===== src/rtl/countdown_timer_pkg.sv =====
// Shared definitions for the countdown timer: register map, CTRL/STATUS bit
// positions and FSM state encoding.
package countdown_timer_pkg;

    localparam logic [1:0] REG_CTRL   = 2'd0;
    localparam logic [1:0] REG_LOAD   = 2'd1;
    localparam logic [1:0] REG_COUNT  = 2'd2;
    localparam logic [1:0] REG_STATUS = 2'd3;

    localparam int CTRL_EN    = 0;
    localparam int CTRL_PER   = 1;
    localparam int CTRL_IE    = 2;
    localparam int STATUS_EXP = 0;

    localparam logic [1:0] ST_IDLE = 2'd0;
    localparam logic [1:0] ST_RUN  = 2'd1;
    localparam logic [1:0] ST_DONE = 2'd2;

    // CTRL read-back word; all bits other than EN/PER/IE read as zero.
    function automatic logic [31:0] ctrl_word(input logic en, input logic per, input logic ie);
        logic [31:0] w;
        w = '0;
        w[CTRL_EN]  = en;
        w[CTRL_PER] = per;
        w[CTRL_IE]  = ie;
        return w;
    endfunction

endpackage


===== src/rtl/tick_gen.sv =====
// Prescaler: counts 0..F_DIV while run is high and pulses tick on F_DIV,
// giving one tick every F_DIV+1 cycles. clr forces the count back to 0.
module tick_gen #(
    parameter int F_DIV = 100_000
) (
    input  logic clk,
    input  logic rst,
    input  logic clr,
    input  logic run,
    output logic tick
);
    localparam int CNT_W = ($clog2(F_DIV + 1) > 0) ? $clog2(F_DIV + 1) : 1;
    localparam logic [CNT_W-1:0] TERM = CNT_W'(F_DIV);

    logic [CNT_W-1:0] cnt_q, cnt_d;

    assign tick = run && (cnt_q == TERM);

    always_comb begin
        cnt_d = cnt_q;
        if (clr) begin
            cnt_d = '0;
        end else if (run) begin
            cnt_d = tick ? '0 : cnt_q + 1'b1;
        end
    end

    always_ff @(posedge clk) begin
        if (rst) begin
            cnt_q <= '0;
        end else begin
            cnt_q <= cnt_d;
        end
    end
endmodule


===== src/rtl/countdown_timer.sv =====
// Register-mapped countdown timer with IDLE/RUN/DONE control and a level irq.
// Periodic reload (CTRL.PER) exists only when COUNTDOWN_TIMER_AUTORELOAD_EN is defined.
module countdown_timer
    import countdown_timer_pkg::*;
#(
    parameter int F_DIV = 100_000
) (
    input  logic        clk,
    input  logic        rst,
    input  logic [1:0]  A,
    input  logic [31:0] WD,
    input  logic        WE,
    output logic [31:0] RD,
    output logic        irq
);
    logic [1:0]  state_q, state_d;
    logic [31:0] load_q, load_d;
    logic [31:0] count_q, count_d;
    logic        ie_q, ie_d;
    logic        per_q, per_d;
    logic        exp_q, exp_d;
    logic        tick, presc_clr, expire;
    logic        wr_ctrl, wr_load, wr_status;

    assign wr_ctrl   = WE && (A == REG_CTRL);
    assign wr_load   = WE && (A == REG_LOAD);
    assign wr_status = WE && (A == REG_STATUS);

    tick_gen #(.F_DIV(F_DIV)) u_tick_gen (
        .clk  (clk),
        .rst  (rst),
        .clr  (presc_clr),
        .run  (state_q == ST_RUN),
        .tick (tick)
    );

    always_comb begin
        state_d   = state_q;
        load_d    = load_q;
        count_d   = count_q;
        ie_d      = ie_q;
        per_d     = per_q;
        presc_clr = 1'b0;
        expire    = 1'b0;

        if (wr_load) begin
            load_d = WD;
        end

        // A CTRL write overrides a tick landing in the same cycle.
        if (wr_ctrl) begin
            ie_d = WD[CTRL_IE];
`ifdef COUNTDOWN_TIMER_AUTORELOAD_EN
            per_d = WD[CTRL_PER];
`else
            per_d = 1'b0;
`endif
            if (WD[CTRL_EN]) begin
                count_d   = load_q;
                presc_clr = 1'b1;
                state_d   = ST_RUN;
            end else begin
                state_d = ST_IDLE;
            end
        end else if ((state_q == ST_RUN) && tick) begin
            if (count_q != 32'd0) begin
                count_d = count_q - 32'd1;
            end else begin
                expire = 1'b1;
                if (per_q) begin
                    count_d = load_q;
                end else begin
                    state_d = ST_DONE;
                end
            end
        end

        // Set has priority over the W1C clear.
        exp_d = exp_q;
        if (wr_status && WD[STATUS_EXP]) begin
            exp_d = 1'b0;
        end
        if (expire) begin
            exp_d = 1'b1;
        end
    end

    always_ff @(posedge clk) begin
        if (rst) begin
            state_q <= ST_IDLE;
            load_q  <= '0;
            count_q <= '0;
            ie_q    <= 1'b0;
            per_q   <= 1'b0;
            exp_q   <= 1'b0;
        end else begin
            state_q <= state_d;
            load_q  <= load_d;
            count_q <= count_d;
            ie_q    <= ie_d;
            per_q   <= per_d;
            exp_q   <= exp_d;
        end
    end

    always_comb begin
        RD = '0;
        case (A)
            REG_CTRL:   RD = ctrl_word(state_q == ST_RUN, per_q, ie_q);
            REG_LOAD:   RD = load_q;
            REG_COUNT:  RD = count_q;
            REG_STATUS: RD[STATUS_EXP] = exp_q;
            default:    RD = '0;
        endcase
    end

    assign irq = exp_q && ie_q;
endmodule


===== config.mk =====
export PLATFORM = asap7
export DESIGN_NAME = countdown_timer
export DESIGN_NICKNAME = d
export VERILOG_FILES = /design/src/rtl/countdown_timer_pkg.sv /design/src/rtl/tick_gen.sv /design/src/rtl/countdown_timer.sv
export SDC_FILE = /design/constraint.sdc
export NUM_CORES = 1
export LEC_CHECK = 0
export BUFFER_PORTS_ARGS = -buffer_cell BUFx2_ASAP7_75t_R
export CELL_PAD_IN_SITES_DETAIL_PLACEMENT = 1
export CELL_PAD_IN_SITES_GLOBAL_PLACEMENT = 1
export CORE_MARGIN = 1
export CORE_UTILIZATION = 40
export CORNER = BC
export DETAILED_ROUTE_END_ITERATION = 16
export GPL_ROUTABILITY_DRIVEN = 0
export PLACE_DENSITY_LB_ADDON = 0.1
export SYNTH_ARGS = -nofsm -noshare
export SYNTH_HDL_FRONTEND = slang
export SYNTH_SLANG_ARGS = --single-unit

===== constraint.sdc =====
# times in ps, capacitances in fF
create_clock -name clk -period 500 [get_ports clk]
set_input_delay 100 -clock clk [delete_from_list [all_inputs] [get_ports clk]]
set_output_delay 100 -clock clk [all_outputs]
set_load 0.5 [all_outputs]

* Word-level counts from Yosys, hierarchy flattened
Cells that the tools add are included.
** Storage, ports and cells
- Output and inout bits :: 33
- Word-level logic and storage cells :: 48
- Memory bits (writable) :: 0
- Flip-flop bits (word level) :: 85
- Latch bits :: 0
- Memory bits (read-only) :: 0
- Bits of input ports :: 37
- Memories :: 0
** Operators by class
- Muxes and demuxes :: 18
- Div/mod/pow operators :: 0
- Reductions and logical operators :: 15
- Add/sub/neg operators :: 2
- Bitwise operators :: 0
- Eq/ne operators :: 7
- Shifts and indexed selects :: 0
- Multiply operators :: 0
- Order comparisons :: 0
** Operator list (number)
- 2-to-1 mux 32 bit :: 4
- case mux 31 bit (3 select lines) :: 1
- nonzero test 32 bit :: 1
- subtractor 32 x 1 -> 32 bit (second input constant) :: 1
- adder 17 x 1 -> 17 bit (second input constant) :: 1
- equality test 17 bit (second input constant) :: 1
- 2-to-1 mux 17 bit :: 1
- 2-to-1 mux 1 bit :: 8
- logical AND 1 bit :: 7
- 2-to-1 mux 2 bit :: 3
- nonzero test 2 bit :: 3
- equality test 2 x 1 -> 1 bit (second input constant) :: 2
- equality test 2 bit (second input constant) :: 2
- != test 2 bit (second input constant) :: 2
- case mux 1 bit (4 select lines) :: 1
- AND reduction 3 bit :: 1
- zero test 2 bit :: 1
- AND reduction 2 bit :: 1
- OR reduction 2 bit :: 1

* Longest topological paths before layout
Gate-level depths: netlist (run 1).
- Word-level depth :: 6
- Gate-level depth with buffers :: 9
- Mapped depth without buffers :: 6

* Hierarchy
A second synthesis (run 1) with hierarchy kept.
** Unflattened totals
- Cell total of the unflattened synthesis :: 615
- Area total of the unflattened synthesis :: 78.222 um^2
** By module, submodules not included
- countdown_timer :: area each 65.027 um^2, cells each 519, times used 1, seq. area each 19.829 um^2
- tick_gen :: area each 13.195 um^2, cells each 96, times used 1, seq. area each 4.957 um^2

* Worst setup path before layout (run 1)
OpenSTA, ideal clock, no wires.
- Kind :: input port to output port
- Start :: in A[1]
- End :: out RD[10]
- Required time :: 400.0 ps
- Data arrival time :: 196.4 ps
- Slack :: 203.6 ps
- Path buffers :: 2
- Stages on the path :: 5
- Cells stage by stage :: BUFx2 -> INVx1 -> NAND2x1 -> BUFx2 -> OAI22x1
** Between the ends
- Cells in the longest elaborated chain, start to end :: 2
- Elaborated cells on any way between the ends :: 4
** Ends and longest elaborated chain
- start, declared :: line countdown_timer.sv:10 : input logic [1:0] A,
- equality test 2 bit, or another cell as far along :: line countdown_timer.sv:108 : case (A)
- case mux 31 bit (3 select lines) (*) :: line countdown_timer.sv:108
- end, declared :: line countdown_timer.sv:13 : output logic [31:0] RD,
Mark *: on every way between the ends. The rest lies on a longest branch, timed or not.

* Worst setup path after layout (run 1)
- Start :: in A[1]
- End :: out RD[29]
The elaborated chain is that of the path after synthesis.

==> flow_metrics.tcl, run 1 <==
set metrics [dict create \
    status "complete, no violations" \
    clock_latency_ps 49 \
    via_count 5360 \
    clock_path_buffers 2 \
    layout.nets 631 \
    synth_top_area_share 0.346 \
    slew_viol_final 0 \
    synth_area_leader_cell "DFFHQNx1" \
    area_growth_pct 8.82 \
    hold_path_startpoint "u_tick_gen.cnt_q[8]" \
    placedCellCount 681 \
    cts_tree "done" \
    path_max_fanout 16 \
    reg2reg_to "count_q[0]" \
    hold_path_class "register to register" \
    ctsHoldBuffers 0 \
    busiest_layer "M2" \
    vdd_drop_max_uv 2950 \
    power_leakage_nw 47.2 \
    grt-ovfl-total 0 \
    post_dp_cell_area_sq_um 76.0 \
    ctsResizeCount 0 \
    synth_seq_cells 85 \
    synth.most_common_cell "DFFHQNx1" \
    final.min_clock_period_ps 368 \
    use_m3 0.173 \
    worstSetupPathType "input port to output pin" \
    cts_max_level 3 \
    yosys_warnings 1 \
    avgRoutedWirePerCell_microns 2.32 \
    synth-async-reset-ratio 0 \
    grt_max_degree 50 \
    drive_gt1_frac 0.289 \
    drc_errors 0 \
    drt_iter0_drc 165 \
    cts_root_buf "BUFx4" \
    yosysSeqAreaShare 0.346 \
    hold_depth 2 \
    slew_headroom 0.433 \
    final_hold_viol_count 0 \
    grtUsagem4 0.0223 \
    final_antenna_net_count 0 \
    synth_nets 596 \
    die_y_microns 15.4 \
    start_util 0.406 \
    vias_per_cell 7.70 \
    netlist_area_sq_um 71.6 \
    final.setup.tns_ps 0 \
    finalInstanceArea_sq_um 77.9 \
    r2r_start "count_q[0]" \
    cap_violations 0 \
    worstMarginPinSlew_ps 181 \
    hold_ws_ps 48.3 \
    chipWidth_microns 15.4 \
    final_cells 696 \
    synthFlopType "DFFHQNx1" \
    rsz0062_at_grt "false" \
    design.portCount 70 \
    cts_sinks 85 \
    grt_pass1_wl_microns 2600 \
    cts_buffers 9 \
    final_core_util 0.441 \
    required_ps 400 \
    synth_area_per_cell_sq_um 0.128 \
    clock_skew_ps 3.52 \
    critPathLaunchType "input port" \
    dieArea_sq_um 236 \
    antenna_cells 0 \
    netlist_top_cells_count "DFFHQNx1 (85), NAND2x1 (58), NOR2x1 (43), AO21x1 (42), BUFx2 (42)" \
    endpoint_kind "output pin" \
    numPortBuffers 69 \
    clk_pin_slew_ps 20 \
    grt_pass1_vias 5335 \
    drtPass1Iterations 3 \
    netlist_top_cells_area "DFFHQNx1 (35%), NAND2x1 (7.1%), OAI22x1 (6.7%)" \
    post-route-period-util 0.737 \
    dp_hpwl_microns 1080 \
    std_cell_rows 49 \
    min_to "u_tick_gen.cnt_q[8]" \
    cts_setup_buffers 0 \
    synth_cells 559 \
    core_area_sq_um 176 \
    p_per_area_mw_per_mm2 7930 \
    finalSetupViolCount 0 \
    arrival_ps 268 \
    ys_types 32 \
    reg2reg_slack_ps 186 \
    fmax_mhz 2710 \
    wl_microns 1620 \
    ff2ff_path_depth 7 \
    grt_use_m2 0.196 \
    grtUsageTotal 0.0857 \
]
report_power, final:
part,switching (mW),internal [mW]
Sequential,0.0143,0.268
Combinational,0.0752,0.0764
Clock,0.0917,0.0924
final cells by class:
cell class | count | area, sq um
clock buffers | 13 | 1.78
clock inverters | 2 | 0.146
fillers | 1147 | 98.6
inverters | 27 | 1.18
multi-input cells | 394 | 41.2
flip-flops and latches | 85 | 24.8
well taps | 98 | 2.86
repair buffers | 77 | 5.96
cells in the final DEF (no fill, tap or decap), types with 9 or more instances in the layout:
cell,count
AO21x1,41
OAI21x1,18
AND3x1,38
INVx1,27
OA211x2,36
OA21x2,12
DFFHQNx1,85
OAI22x1,33
AND4x1,19
AND2x2,16
AOI21x1,11
BUFx4,9
OR3x1,10
NAND2x1,58
AO32x1,24
BUFx2,70
NOR2x1,43
critical path, stage by stage:
cell and delay, ps:
BUFx2 19, INVx1 16, NAND2x1 53, BUFx6f 32
OAI22x1 14, BUFx2 16
cells by family after synthesis:
family,synth area share
flip-flops,0.346
AO/OA/AOI/OAI,0.284
buffers and inverters,0.0788
AND/OR/NAND/NOR,0.285
XOR/XNOR,0.00672
stage by stage:
step / power [mW] / setup WS [ps]
finish: 0.618 / 132
global route: 0.636 / 126
CTS: 0.622 / 137
detailed placement: 0.444 / 137
global placement: 0.442 / 140
floorplan: 0.424 / 204
routing by layer:
layer	up-vias	routed length (microns)
M1	2102	-
M3	206	794
M5	0	46
M7	-	0
M6	0	0
M2	3001	685
M4	51	90
flip-flops by register name, summed over array words and instances (netlist names):
signal            cells
ie_q                  1
count_q              32
exp_q                 1
state_q               2
u_tick_gen.cnt_q     17
load_q               32
how the worst max path moves through the flow:
stage / startpoint / to / depth (start not counted)
2_1_floorplan: A[1] / RD[10] / 5
3_3_place_gp: A[1] / RD[31] / 6
3_5_place_dp: A[1] / RD[31] / 6
4_1_cts: A[1] / RD[31] / 6
5_1_grt: A[1] / RD[30] / 6
6_report: A[1] / RD[29] / 6
Note: power is estimated with default switching activity, not from simulation.
==> run 2: changes to the inputs <==
==> constraint.sdc (replaced) <==
# times in ps, capacitances in fF
create_clock -name clk -period 348 [get_ports clk]
set_input_delay 69.6 -clock clk [delete_from_list [all_inputs] [get_ports clk]]
set_output_delay 69.6 -clock clk [all_outputs]
set_load 0.5 [all_outputs]
==> run 2 against run 1 <==
  * Combinational power up 43%
  * Register-to-register slack lost 120 ps
  * Final cell count grew 0.72%
  * Clock skew increased by 0.12 ps
  * Final area grew 1.1%
  * Setup slack got worse by 64 ps
  * Sequential share of layout area fell by 0.36 points
  * Clock power increased by 70%
==> flow_metrics.tcl, run 2 (same netlist as run 1, synthesis figures left out) <==
set metrics [dict create \
    status "complete, no violations" \
    required_ps 390 \
    final_cells 701 \
    start_util 0.406 \
    final_hold_viol_count 0 \
    drtPass1Iterations 3 \
    design.portCount 70 \
    grt_max_degree 64 \
    core_area_sq_um 176 \
    final.min_clock_period_ps 280 \
    clk_pin_slew_ps 21 \
    cts_root_buf "BUFx4" \
    wl_m4_microns 104 \
    vdd_drop_max_uv 3620 \
    cts_max_level 3 \
    rsz0062_at_grt "false" \
    fmax_mhz 3570 \
    largestRegisters "count_q (32), load_q (32), u_tick_gen.cnt_q (17)" \
    std_cell_rows 49 \
    slew_headroom 0.645 \
    cts_setup_buffers 0 \
    clock_latency_ps 49 \
    hold_path_class "input port to register" \
    cts_buffers 9 \
    p_per_area_mw_per_mm2 11900 \
    arrival_ps 321 \
    wl_m3_microns 771 \
    cts_tree "done" \
    layout.nets 636 \
    seq_area_sq_um 24.8 \
    vias_per_cell 7.70 \
    post-route-period-util 0.804 \
    grt_pass1_wl_microns 2550 \
    dp_hpwl_microns 1070 \
    power_leakage_nw 48.2 \
    placedCellCount 686 \
    critPathLaunchType "register" \
    antenna_cells 0 \
    layout_common_cells "DFFHQNx1 (85), BUFx2 (69), NAND2x1 (58)" \
    dieArea_sq_um 236 \
    final.setup.tns_ps 0 \
    drive_gt1_frac 0.295 \
    grt_pass1_vias 5237 \
    cap_violations 0 \
    via_count 5396 \
    grtUsageTotal 0.0844 \
    hold_ws_ps 37.8 \
    endpoint_kind "register" \
    clock_skew_ps 3.64 \
    worstSetupPathType "register to register" \
    slew_viol_final 0 \
    worstMarginPinSlew_ps 114 \
    path_max_fanout 19 \
    numPortBuffers 69 \
    die_y_microns 15.4 \
    grt-ovfl-total 0 \
    m2_length_microns 678 \
    multi_input_comb_area_sq_um 41.2 \
    final_common_cell "DFFHQNx1" \
    final_antenna_net_count 0 \
    wl_microns 1600 \
    fillerInstances 1154 \
    area_growth_pct 10.1 \
    ctsResizeCount 0 \
    cts_sinks 85 \
    avgRoutedWirePerCell_microns 2.28 \
    finalSetupViolCount 0 \
    chipWidth_microns 15.4 \
    ctsHoldBuffers 0 \
    drt_iter0_drc 113 \
    clock_path_buffers 2 \
    drc_errors 0 \
]
-- run 2: cell count changes in the layout (fill, tap and decap cells not counted), sizes merged --
cell	previous run	this run
BUF	90	97
INV	29	27
-- run 2: power by group --
group	internal [mW]	switching [mW]	total, mW
logic	0.110	0.108	0.218
clock network	0.178	0.135	0.312
registers	0.385	0.0205	0.405
-- run 2: worst paths after layout --
| kind | start | end | slack [ps] | cells past startpoint |
|---|---|---|---|---|
| max | count_q[15] | count_q[20] | 68 | 7 |
| min | WD[14] | load_q[14] | 38 | 2 |
| max reg2reg | count_q[15] | count_q[20] | 68 | 7 |
| min reg2reg | u_tick_gen.cnt_q[14] | u_tick_gen.cnt_q[14] | 48 | 2 |
-- run 2: metrics by stage --
| stage | area [sq um] | total power, mW | utilization | setup WS (ps) |
|---|---|---|---|---|
| finish | 78.8 | 0.936 | 0.446 | 68.1 |
| global route | 78.8 | 0.960 | 0.446 | 63.8 |
| CTS | 78.8 | 0.938 | 0.446 | 73.6 |
| detailed placement | 76.4 | 0.637 | 0.433 | 66.0 |
| global placement | 76.4 | 0.636 | 0.433 | 69.8 |
| floorplan | 71.6 | 0.610 | - | 97.6 |
-- run 2: layout make-up --
cell class / instances / share of cell area
inverter: 27 / 0.0150
multi-input combinational: 394 / 0.523
clock buffer: 15 / 0.0302
sequential: 85 / 0.315
tap: 98 / 0.0363
timing repair buffer: 82 / 0.0813
-- run 2: critical path: stages (launching register included) --
cell      delay [ps]
DFFHQNx1          61
AND5x2            40
NAND3x1            9
OR5x1             38
AO21x2            45
BUFx6f            30
NAND2x1           19
AO32x1            21
-- run 2: per-layer routing --
| metal | global-route usage | share of wire |
|---|---|---|
| M7 | 0 | 0 |
| M6 | 0 | 0 |
| M5 | 0.0202 | 0.026 |
| M4 | 0.0268 | 0.065 |
| M3 | 0.169 | 0.48 |
| M2 | 0.193 | 0.42 |
